[config.mk]
export PLATFORM = ihp-sg13g2
export DESIGN_NAME = dec_seq
export DESIGN_NICKNAME = d
export VERILOG_FILES = /design/src/rtl/dec_seq.sv
export SDC_FILE = /design/constraint.sdc
export NUM_CORES = 1
export LEC_CHECK = 0
export ABC_AREA = 1
export BUFFER_PORTS_ARGS = -buffer_cell sg13g2_buf_2
export CAP_MARGIN = 20
export CORE_AREA = 20 20 83 86
export CTS_CLUSTER_SIZE = 5
export DETAILED_ROUTE_END_ITERATION = 8
export DIE_AREA = 0 0 103 106
export HOLD_SLACK_MARGIN = 0.05
export PLACE_DENSITY = 0.62
export SLEW_MARGIN = 10
export SYNTH_ARGS = -nofsm -noshare
export SYNTH_HDL_FRONTEND = slang
export SYNTH_SLANG_ARGS = --single-unit
[constraint.sdc]
create_clock -name clk -period 1.3 [get_ports clk]
set_clock_uncertainty 0.15 [all_clocks]
set_input_delay 0.26 -clock clk [delete_from_list [all_inputs] [get_ports clk]]
set_output_delay 0.26 -clock clk [all_outputs]
set_load 0.02 [all_outputs]
[src/rtl/dec_seq.sv]
// dec_seq: registered N-to-2^N one-hot decoder with level, pulse and scan sequencing.
// Latency: z, idx, active and wrap reflect load/tick/stop/g one cycle after the sampling edge.
// Backpressure: none; stop > load > tick on every edge, and g blanks z without pausing the sequence.
module dec_seq #(
    parameter int N       = 3,
    parameter int RST_IDX = 0
) (
    input  logic                clk,
    input  logic                resetl,
    input  logic [N-1:0]        sel,
    input  logic [1:0]          mode,
    input  logic                load,
    input  logic                tick,
    input  logic                stop,
    input  logic                g,
    output logic [(1<<N)-1:0]   z,
    output logic [N-1:0]        idx,
    output logic                active,
    output logic                wrap
);

    localparam int W = 1 << N;

    typedef enum logic [1:0] {
        M_LEVEL = 2'b00,
        M_PULSE = 2'b01,
        M_SCAN  = 2'b10,
        M_RSVD  = 2'b11
    } mode_t;

    mode_t          mode_r, mode_nx;
    logic [N-1:0]   idx_nx;
    logic           active_nx;
    logic           wrap_nx;
    logic [W-1:0]   z_nx;

    always_ff @(posedge clk or negedge resetl) begin
        if (!resetl) begin
            mode_r <= M_LEVEL;
            idx    <= N'(RST_IDX);
            active <= 1'b0;
            wrap   <= 1'b0;
            z      <= '0;
        end else begin
            mode_r <= mode_nx;
            idx    <= idx_nx;
            active <= active_nx;
            wrap   <= wrap_nx;
            z      <= z_nx;
        end
    end

    always_comb begin
        mode_nx   = mode_r;
        idx_nx    = idx;
        active_nx = active;
        wrap_nx   = 1'b0;

        if (stop) begin
            active_nx = 1'b0;
        end else if (load) begin
            idx_nx    = sel;
            mode_nx   = mode_t'(mode);
            active_nx = 1'b1;
        end else if (active) begin
            unique case (mode_r)
                M_PULSE: active_nx = 1'b0;
                M_SCAN: begin
                    if (tick) begin
                        idx_nx  = idx + N'(1);
                        wrap_nx = (idx == '1);
                    end
                end
                default: ; // LEVEL and reserved hold until stop
            endcase
        end
    end

    // Decode the value being written this edge so z tracks idx/active with no extra lag.
    always_comb begin
        z_nx = '0;
        if (active_nx && !g)
            z_nx[idx_nx] = 1'b1;
    end

endmodule

==> impl_results.md, run 1 <==
- Status: finished, final reports clean
- Worst setup path category: register to register
- Crit-path cells: nand2_2 > nor3_2 > nor2_1 > nand2_1 > nand3_1 > nor3_1
- Post-Syn Nets: 78
- Overall via count from detail_route: about 520
- Die width: approximately 100 um
- F_max: approximately 0.87 GHz
- Commonest non-fill, non-tap cell in the layout: buf_2
- Critical path capture point type: register
- Crit. path cell count: 6
- Routed Metal2 length: between 1 and 1.5 mm
- P_leak: about 150 nW
- Final ANT Viol Nets: 0
- R2r worst-path depth: 6
- Netlist Area Pre-Place: about 1200 um2
- Hold-fix buffer count after cts: 0
- Height of the die: between 100 and 150 um
- Critical hold path startpoint: stop
- Yosys warns: 1
- Worst Tran Pin Value: about 0.19 ns
- Router iterations before antenna repair: 3
- # DRC: 0
- Inserted Diodes: 0
- Clock buffers created by TritonCTS: 5
- Layout Nets: approximately 110
- Synth cell types: 17
- Reg power frac: between 70% and 80%
- Util after Layout: around two fifths
- RSZ-0062 raised after global routing: false
- Setup TNS: 0 ns
- Worst Hold Class: input port to register
- N_taps: 0
- Fillers: between 200 and 300
- Port buffer count: 23
- CP Data Required Time: 1.19 ns
- Fraction of layout cells with a size suffix above 1: a little over two fifths
- Initial Util: 32.1%
- PD cells: between 600 and 700 nW/um2
- Register area share after synthesis: about three fifths
- Final Cycle Share: 87.9%
- Crit Path Max Fanout: 4
- Final weighted congestion of routability-driven global placement: about 0.47
- Sw Ratio: about 18%
- Worst path max stage delay: around 0.22 ns
- Logic gate share of total power: a little under an eighth
- Largest net degree at the start of global routing: 9
- Gr ovfl total: 0
- Initial antenna violation count: 0
- Final setup viols: 0
- Setup slack, reg-to-reg: about 0.16 ns
- # rows: 16
- DR vias/cell: between 5 and 6
- Most frequent cells in the layout: buf_2 (29), dfrbpq_1 (15), nand2_1 (8), nor2_1 (8), inv_1 (6)
- Worst Hold End: active
- Max IR drop VDD: approximately 3.1 mV
- Hold path depth: 2
- Critical path launch point type: register
- Vias in the first global route: between 500 and 600
- Metal3 wirelength from detailed routing: roughly 940 um
- Drt wl/cell: about 24 um
- Synth-to-Final Area Change: 22.8%
- Detailed Route WL: 2.32 mm
- #FFs+latches synth: 15
- Max-fanout violation count: 0
- P_sw: 0.175 mW
- Final Hold Fails: 0
- RR Endpoint: z[4]
- Clock H-tree levels: 2
- Post-layout min period: ~1.1 ns
- Max Buffers Root-to-Sink: 2
- Total Routing Usage GR: ~3.1%
- Clock sinks: 15
- Crit path buf inv count: 0
- Avg Inst Size Synth: ~18 um2
- Metal4 WL post-DR: 0 um
- Io pins: 24
- First-pass GRT wire length: between 3 and 4 mm
- Die ar.: 10900 um2
- WP data arrival: 1.03 ns
- DR iter-0 viols: 25
- Slowest CP cell: dfrbpq_1
- Internal power: 0.777 mW
- Later-pin clock latency in the skew report: between 0.15 and 0.2 ns
- Max-cap violation count: 0
- Core ar.: about 3800 um2
- Clock share of power: between 10% and 20%
- CTS tree: built
- Final Slew Violations: 0
- Cell family with most CP delay: simple AND/OR/NAND/NOR gates
- Root Buffer: buf_2
- Worst-path clk slew: roughly 0.04 ns
- Slew headroom: 92.3%
- Post-Syn Instances: 67
- Hpwl dp: 1.96 mm
- Crit Reg-Reg Startpoint: active
==> cell usage after synthesis (all sizes together) <==
cell type	n	area share, %
dfrbpq	15	61
nand2	12	8.4
nor2	10	6.6
nor3	8	7.2
inv	6	3.1
nor2b	5	4.3
nand3	4	3.0
a22oi	2	1.8
o21ai	2	1.5
a21oi	1	0.75
mux2	1	1.6
nand4	1	0.90
==> flip-flops by register name, summed over array words and instances, names as in the netlist <==
name    cells
z           8
idx         3
wrap        1
mode_r      2
active      1
==> metal layers <==
layer / global-route usage [%] / part of all wire [%]
Metal5: 0 / 0
Metal3: 4.48 / 40
Metal4: 0 / 0
Metal2: 8.74 / 59
==> worst max path at each step <==
stage / from / to / slack, ns
2_1_floorplan: active / z[0] / 0.25
3_3_place_gp: load / z[1] / 0.1
3_5_place_dp: stop / z[3] / 0.06
4_1_cts: active / z[6] / 0.16
5_1_grt: active / z[4] / 0.006
6_report: active / z[4] / 0.16
==> timing repair <==
action | CTS | global route
setup buffers | 0 | 0
setup endpoints to repair | 0 | 1
gates resized for setup | 0 | 1
==> layout make-up <==
class	instances	area (um2)	area share, %
Clock buffer	5	45.4	3.05
Clock inverter	1	5.44	0.366
Inverter	6	38.1	2.56
Multi-Input combinational cell	46	445	29.9
Sequential cell	15	735	49.5
Timing Repair Buffer	24	218	14.7
==> worst register-to-register path: cells and delay by family (launching register included) <==
| family | cells | stage delay (ns) |
|---|---|---|
| flip-flops | 1 | 0.22 |
| AND/OR/NAND/NOR | 6 | 0.64 |
==> per-stage QoR <==
stage	setup WS [ns]	std cells	cell area [um2]	hold WS, ns	power (mW)
global placement	0.0991	91	1430	0.162	0.788
global route	0.00604	97	1490	0.101	0.987
finish	0.157	97	1490	0.102	0.952
detailed placement	0.0631	91	1430	0.173	0.790
CTS	0.156	97	1480	0.0964	0.957
floorplan	0.249	67	1210	0.140	0.741
==> power by group through the flow <==
stage | Clock, mW | Combinational [mW] | Sequential [mW]
after floorplan | 0 | 0.0546 | 0.686
after global placement | 0 | 0.111 | 0.677
after detailed placement | 0 | 0.113 | 0.677
after CTS | 0.174 | 0.113 | 0.670
after global routing | 0.190 | 0.125 | 0.672
final | 0.169 | 0.113 | 0.670
==> kinds of logic (layout without fill, tap and decap cells) <==
logic type      Yosys count  count (layout)  synth area share, %
compound gates            5               5                 4.04
buf+inv                   6              36                 3.15
flops                    15              15                 60.7
mux                       1               1                 1.65
simple gates             40              40                 30.4
(Power assumes the default switching activity.)
==> inputs of run 2 (changes only) <==
--- a/config.mk
+++ b/config.mk
@@ -9,11 +9,12 @@
 export BUFFER_PORTS_ARGS = -buffer_cell sg13g2_buf_2
 export CAP_MARGIN = 20
 export CORE_AREA = 20 20 83 86
+export CTS_BUF_LIST = sg13g2_buf_8
 export CTS_CLUSTER_SIZE = 5
 export DETAILED_ROUTE_END_ITERATION = 8
 export DIE_AREA = 0 0 103 106
 export HOLD_SLACK_MARGIN = 0.05
-export PLACE_DENSITY = 0.62
+export PLACE_DENSITY = 0.64
 export SLEW_MARGIN = 10
 export SYNTH_ARGS = -nofsm -noshare
 export SYNTH_HDL_FRONTEND = slang
==> run 2 against run 1 <==
Effect of this change:
- routed wire length fell by 2.8%
- sequential share of layout area fell by 2.1 points
- sequential power about the same
- first-iteration DRC count is 40% higher
- combinational power about the same
- hold slack improved by 0.035 ns
- clock power is 140% higher
- register-to-register slack better by 0.03 ns
- critical path depth did not move
- worst setup slack better by 0.034 ns
- cell count unchanged
- largest cell class unchanged
- largest power group unchanged
==> impl_results.md, run 2 (synthesized netlist as in run 1, its figures left out) <==
- Pwr Total: 1.19 mW
- CP Data Required Time: 1.15 ns
- Multi-input logic area: about 440 um2
- WP data arrival: 0.96 ns
- Initial antenna violation count: 0
- Height of the die: about 110 um
- Port buffer count: 23
- Largest net degree at the start of global routing: 9
- Final ANT Viol Nets: 0
- # rows: 16
- Routed Metal2 length: between 1 and 1.5 mm
- Largest regs: z x8, idx x3, mode_r x2
- Die width: 103 um
- Max Buffers Root-to-Sink: 2
- Final Cycle Share: 85.3%
- Synth-to-Final Area Change: 28.2%
- Post-CTS Setup Inserts: 0
- Total Routing Usage GR: roughly 3.4%
- Worst Hold Class: input port to register
- Fraction of layout cells with a size suffix above 1: approximately 42%
- Io pins: 24
- Slew headroom: slightly above 90%
- Critical hold path startpoint: mode[0]
- Max-fanout violation count: 0
- Root Buffer: buf_8
- Commonest non-fill, non-tap cell in the layout: buf_2
- Worst setup path category: register to register
- Metal4 WL post-DR: ~5 um
- Status: finished, final reports clean
- Layout Nets: around 110
- Hpwl dp: between 1.5 and 2 mm
- N_taps: 0
- Sequential cell area: ~730 um2
- Max-cap violation count: 0
- Max IR drop VDD: 2.99 mV
- Final worst setup slack: 0.191 ns
- Critical path capture point type: register
- Fillers: approximately 240
- Area post-placement: around 1400 um2
- DR vias/cell: 5.41
- Final Hold Fails: 0
- Gr ovfl total: 0
- Overall via count from detail_route: around 530
- DR iter-0 viols: 35
- Drt wl/cell: 23.2 um
- Post-layout instance area: approximately 1600 um2
- Crit-path cells: nand2_2 > nor2_2 > nand4_1 > nand3_1 > nand2_2 > nor3_1
- Final Slew Violations: 0
- RSZ-0062 raised after global routing: false
- PD cells: roughly 770 nW/um2
- Initial Util: between 30% and 40%
- Detailed Route WL: about 2.3 mm
- Die ar.: 10900 um2
- Final setup viols: 0
- Worst Tran Pin Value: between 0.15 and 0.2 ns
- First-pass GRT wire length: approximately 3.8 mm
- Metal3 wirelength from detailed routing: 947 um
- Most frequent cells in the layout: buf_2 (24), dfrbpq_1 (15), nand2_1 (8), nor2_1 (8)
- Worst path max stage delay: roughly 0.19 ns
- Setup TNS: 0 ns
- F_max: around 0.9 GHz
- Vias in the first global route: around 620
- Clock H-tree levels: 2
- CTS-repair resized insts: 0
- Clock sinks: 15
- Util after Layout: between 40% and 50%
- P_leak: 147 nW
- Slowest CP cell: dfrbpq_1
- Final weighted congestion of routability-driven global placement: around 0.47
- Router iterations before antenna repair: 4
- Pre-CTS WS: 0.0810 ns
- Clock buffers created by TritonCTS: 5
- Inserted Diodes: 0
- Later-pin clock latency in the skew report: 0.13 ns
- First element of the critical path: mode_r[1]
- Core ar.: approximately 3800 um2
- Critical path launch point type: register
- # DRC: 0
- CP most frequent cell: nand2_2
- Max reg flops: 8
- Crit Reg-Reg Startpoint: mode_r[1]
- Crit Path Max Fanout: 6
- Hold-fix buffer count after cts: 0
- Biggest register: z
- Worst-path clk slew: approximately 0.020 ns
- Post-layout min period: between 1 and 1.5 ns
- CTS tree: built
==> run 2: cell types whose count changed in the layout (fill, tap and decap cells not counted) <==
| cell | delta |
|---|---|
| buf_2 | -5 |
| buf_8 | +5 |
| nor3_1 | +1 |
| nor3_2 | -1 |
==> run 2: layout make-up <==
cell class                 instances  share of cell area [%]
inverter                           6                    2.46
clock buffer                       5                    7.60
sequential                        15                    47.4
clock inverter                     1                   0.351
multi-input combinational         46                    28.2
timing repair buffer              24                    14.0
==> run 2: where the power goes <==
part	switching [mW]	internal (mW)
registers	0.0142	0.658
logic	0.0663	0.0440
clock network	0.125	0.284
total	0.206	0.987
==> run 2: routing by layer <==
layer   track usage (%)  up-vias  part of all wire [%]
Metal1                -      292                     -
Metal5                0        -                     0
Metal4                0        0                  0.22
Metal3             4.71        2                    42
Metal2             9.52      231                    58
==> run 2: per-stage QoR <==
stage | hold slack (ns) | cells
after floorplan | 0.140 | 67
after global routing | 0.147 | 97
after detailed placement | 0.153 | 91
after global placement | 0.148 | 91
final | 0.138 | 97
after CTS | 0.135 | 97
==> run 2: path summary, 6_finish.rpt <==
path / slack [ns] / cells past startpoint / endpoint
worst min-delay path: 0.14 / 3 / mode_r[0]
worst max-delay path: 0.19 / 6 / z[1]
worst min register to register: 0.16 / 2 / mode_r[0]
max in group asynchronous: 0.58 / 2 / z[3]
worst max register to register: 0.19 / 6 / z[1]
min in group asynchronous: 0.23 / 1 / active
==> run 2: worst max-delay path: cells and delay by family, from the launching register on <==
family	cells	cell delay, ns
and+or+nand+nor	6	0.62
DFF	1	0.19
==> inputs of run 3 (changes only) <==
--- a/config.mk
+++ b/config.mk
@@ -9,7 +9,6 @@
 export BUFFER_PORTS_ARGS = -buffer_cell sg13g2_buf_2
 export CAP_MARGIN = 20
 export CORE_AREA = 20 20 83 86
-export CTS_BUF_LIST = sg13g2_buf_8
 export CTS_CLUSTER_SIZE = 5
 export DETAILED_ROUTE_END_ITERATION = 8
 export DIE_AREA = 0 0 103 106
==> run 3 against run 2 <==
Effect of this change:
- combinational power barely moved
- clock power shrank 57%
- sequential share of layout area increased by 2.3 points
- routed wire length grew 0.67%
- critical path depth unchanged
- first-iteration DRC count up 5.7%
- global-route usage grew 0.058 points
- die area stayed put
- sequential power fell by 0.6%
- critical endpoint unchanged
- largest power group unchanged
- highest routed layer unchanged
==> impl_results.md, run 3 (synthesized netlist as in run 1, its figures left out) <==
- Pwr Total: 0.955 mW
- Hold path depth: 3
- Reg power frac: approximately 70%
- N_taps: 0
- Largest net degree at the start of global routing: 9
- Logic gate share of total power: roughly 12%
- Hpwl dp: 1.85 mm
- Max-cap violation count: 0
- Worst path max stage delay: between 0.2 and 0.25 ns
- CTS tree: built
- Hold-fix buffer count after cts: 0
- Max-fanout violation count: 0
- Crit Reg-Reg Startpoint: active
- P_sw: approximately 0.18 mW
- Layout Nets: about 110
- Die width: ~100 um
- Final ANT Viol Nets: 0
- Final Cycle Share: between 80% and 90%
- Setup slack, reg-to-reg: approximately 0.18 ns
- Final weighted congestion of routability-driven global placement: 0.473
- Clock share of power: 18.4%
- Biggest register: z
- Critical path launch point type: register
- Io pins: 24
- Setup TNS: 0 ns
- Worst-path clk slew: about 0.050 ns
- Post-CTS Setup Inserts: 0
- Worst Tran Pin Value: roughly 0.17 ns
- Initial antenna violation count: 0
- Fillers: 246
- Critical path capture point type: register
- Height of the die: around 110 um
- PD cells: ~650 nW/um2
- DR vias/cell: 5.38
- P_leak: ~150 nW
- Vias in the first global route: approximately 620
- Later-pin clock latency in the skew report: 0.18 ns
- # rows: 16
- Gr ovfl total: 0
- Max IR drop VDD: between 2 and 3 mV
- Slew headroom: approximately 93%
- WP data arrival: 1.01 ns
- Total Routing Usage GR: between 3 and 4%
- Port buffer count: 23
- Clock buffers created by TritonCTS: 5
- Internal power: a little under 0.8 mW
- Inserted Diodes: 0
- Critical hold path startpoint: mode[0]
- Drt wl/cell: ~23 um
- Clock H-tree levels: 2
- Final setup viols: 0
- Worst setup path category: register to register
- DR iter-0 viols: 37
- F_max: approximately 0.89 GHz
- Max Buffers Root-to-Sink: 2
- Final Slew Violations: 0
- Initial Util: 32.1%
- First-pass GRT wire length: between 3 and 4 mm
- Worst Hold End: mode_r[0]
- Crit Path Max Fanout: 6
- # DRC: 0
- Crit-path cells: nand2_2 > nor2_2 > nand4_1 > nand3_1 > nand2_2 > nor3_1
- Status: finished, final reports clean
- Synth-to-Final Area Change: 22.2%
- Overall via count from detail_route: approximately 520
- Crit path buf inv count: 0
- CP most frequent cell: nand2_2
- Fraction of layout cells with a size suffix above 1: between 40% and 50%
- Worst Hold Class: input port to register
- CP Data Required Time: 1.19 ns
- Clock sinks: 15
- Router iterations before antenna repair: 4
- RSZ-0062 raised after global routing: false
- Largest regs: z x8, idx x3, mode_r x2
- Post-layout min period: about 1.1 ns
- CTS-repair resized insts: 0
- RR Endpoint: z[1]
- Slowest CP cell: dfrbpq_1
- Commonest non-fill, non-tap cell in the layout: buf_2
- Max reg flops: 8
- Final Hold Fails: 0
- Root Buffer: buf_2
- Cell family with most CP delay: simple AND/OR/NAND/NOR gates
- Sw Ratio: between 10% and 20%
- R2r worst-path depth: 6
- Die ar.: 10900 um2
- Most frequent cells in the layout: buf_2 (29), dfrbpq_1 (15), nand2_1 (8), nor2_1 (8)
- Detailed Route WL: about 2.3 mm
- Core ar.: 3770 um2
-- run 3: changes by cell type in the layout (fill, tap and decap cells not counted) --
cell	previous run	this run
buf_2	24	29
buf_8	5	0
-- run 3: worst max path at each step --
stage	start	end	slack (ns)	depth (start not counted)
finish	active	z[1]	0.18	6
global placement	stop	z[1]	0.10	8
detailed placement	stop	z[3]	0.08	9
floorplan	active	z[0]	0.25	6
CTS	mode_r[1]	z[1]	0.17	6
global route	mode_r[1]	z[1]	0.04	6
-- run 3: routing by layer --
metal | GRT usage (%) | wire length (um)
Metal2 | 9.52 | 1320
Metal3 | 4.90 | 949
Metal4 | 0 | 5
Metal5 | 0 | 0
-- run 3: power by group through the flow --
stage	Clock, mW	Combinational [mW]	Sequential [mW]
floorplan	0	0.0546	0.686
global placement	0	0.110	0.677
detailed placement	0	0.112	0.677
CTS	0.183	0.112	0.669
global route	0.205	0.124	0.670
finish	0.176	0.110	0.669
-- run 3: worst reg2reg max path: stages (launching register included) --
cell and delay, ns:
dfrbpq_1 0.21, nand2_2 0.09, nor2_2 0.08, nand4_1 0.16, nand3_1 0.08, nand2_2 0.09
nor3_1 0.12
-- run 3: cell type report --
| class | count | area, um2 | area share, % |
|---|---|---|---|
| multi-input combinational | 46 | 437 | 29.6 |
| timing repair buffer | 24 | 218 | 14.7 |
| sequential | 15 | 735 | 49.7 |
| clock buffer | 5 | 45.4 | 3.07 |
| inverter | 6 | 38.1 | 2.58 |
| clock inverter | 1 | 5.44 | 0.368 |
-- run 3: stage by stage --
| stage | hold slack [ns] | setup WS, ns | instances | instance area, um2 | util, % |
|---|---|---|---|---|---|
| floorplan | 0.140 | 0.249 | 67 | 1210 | - |
| global placement | 0.148 | 0.102 | 91 | 1430 | 37.8 |
| detailed placement | 0.153 | 0.0810 | 91 | 1430 | 37.8 |
| CTS | 0.0836 | 0.174 | 97 | 1480 | 39.2 |
| global route | 0.0795 | 0.0401 | 97 | 1480 | 39.2 |
| finish | 0.0897 | 0.177 | 97 | 1480 | 39.2 |
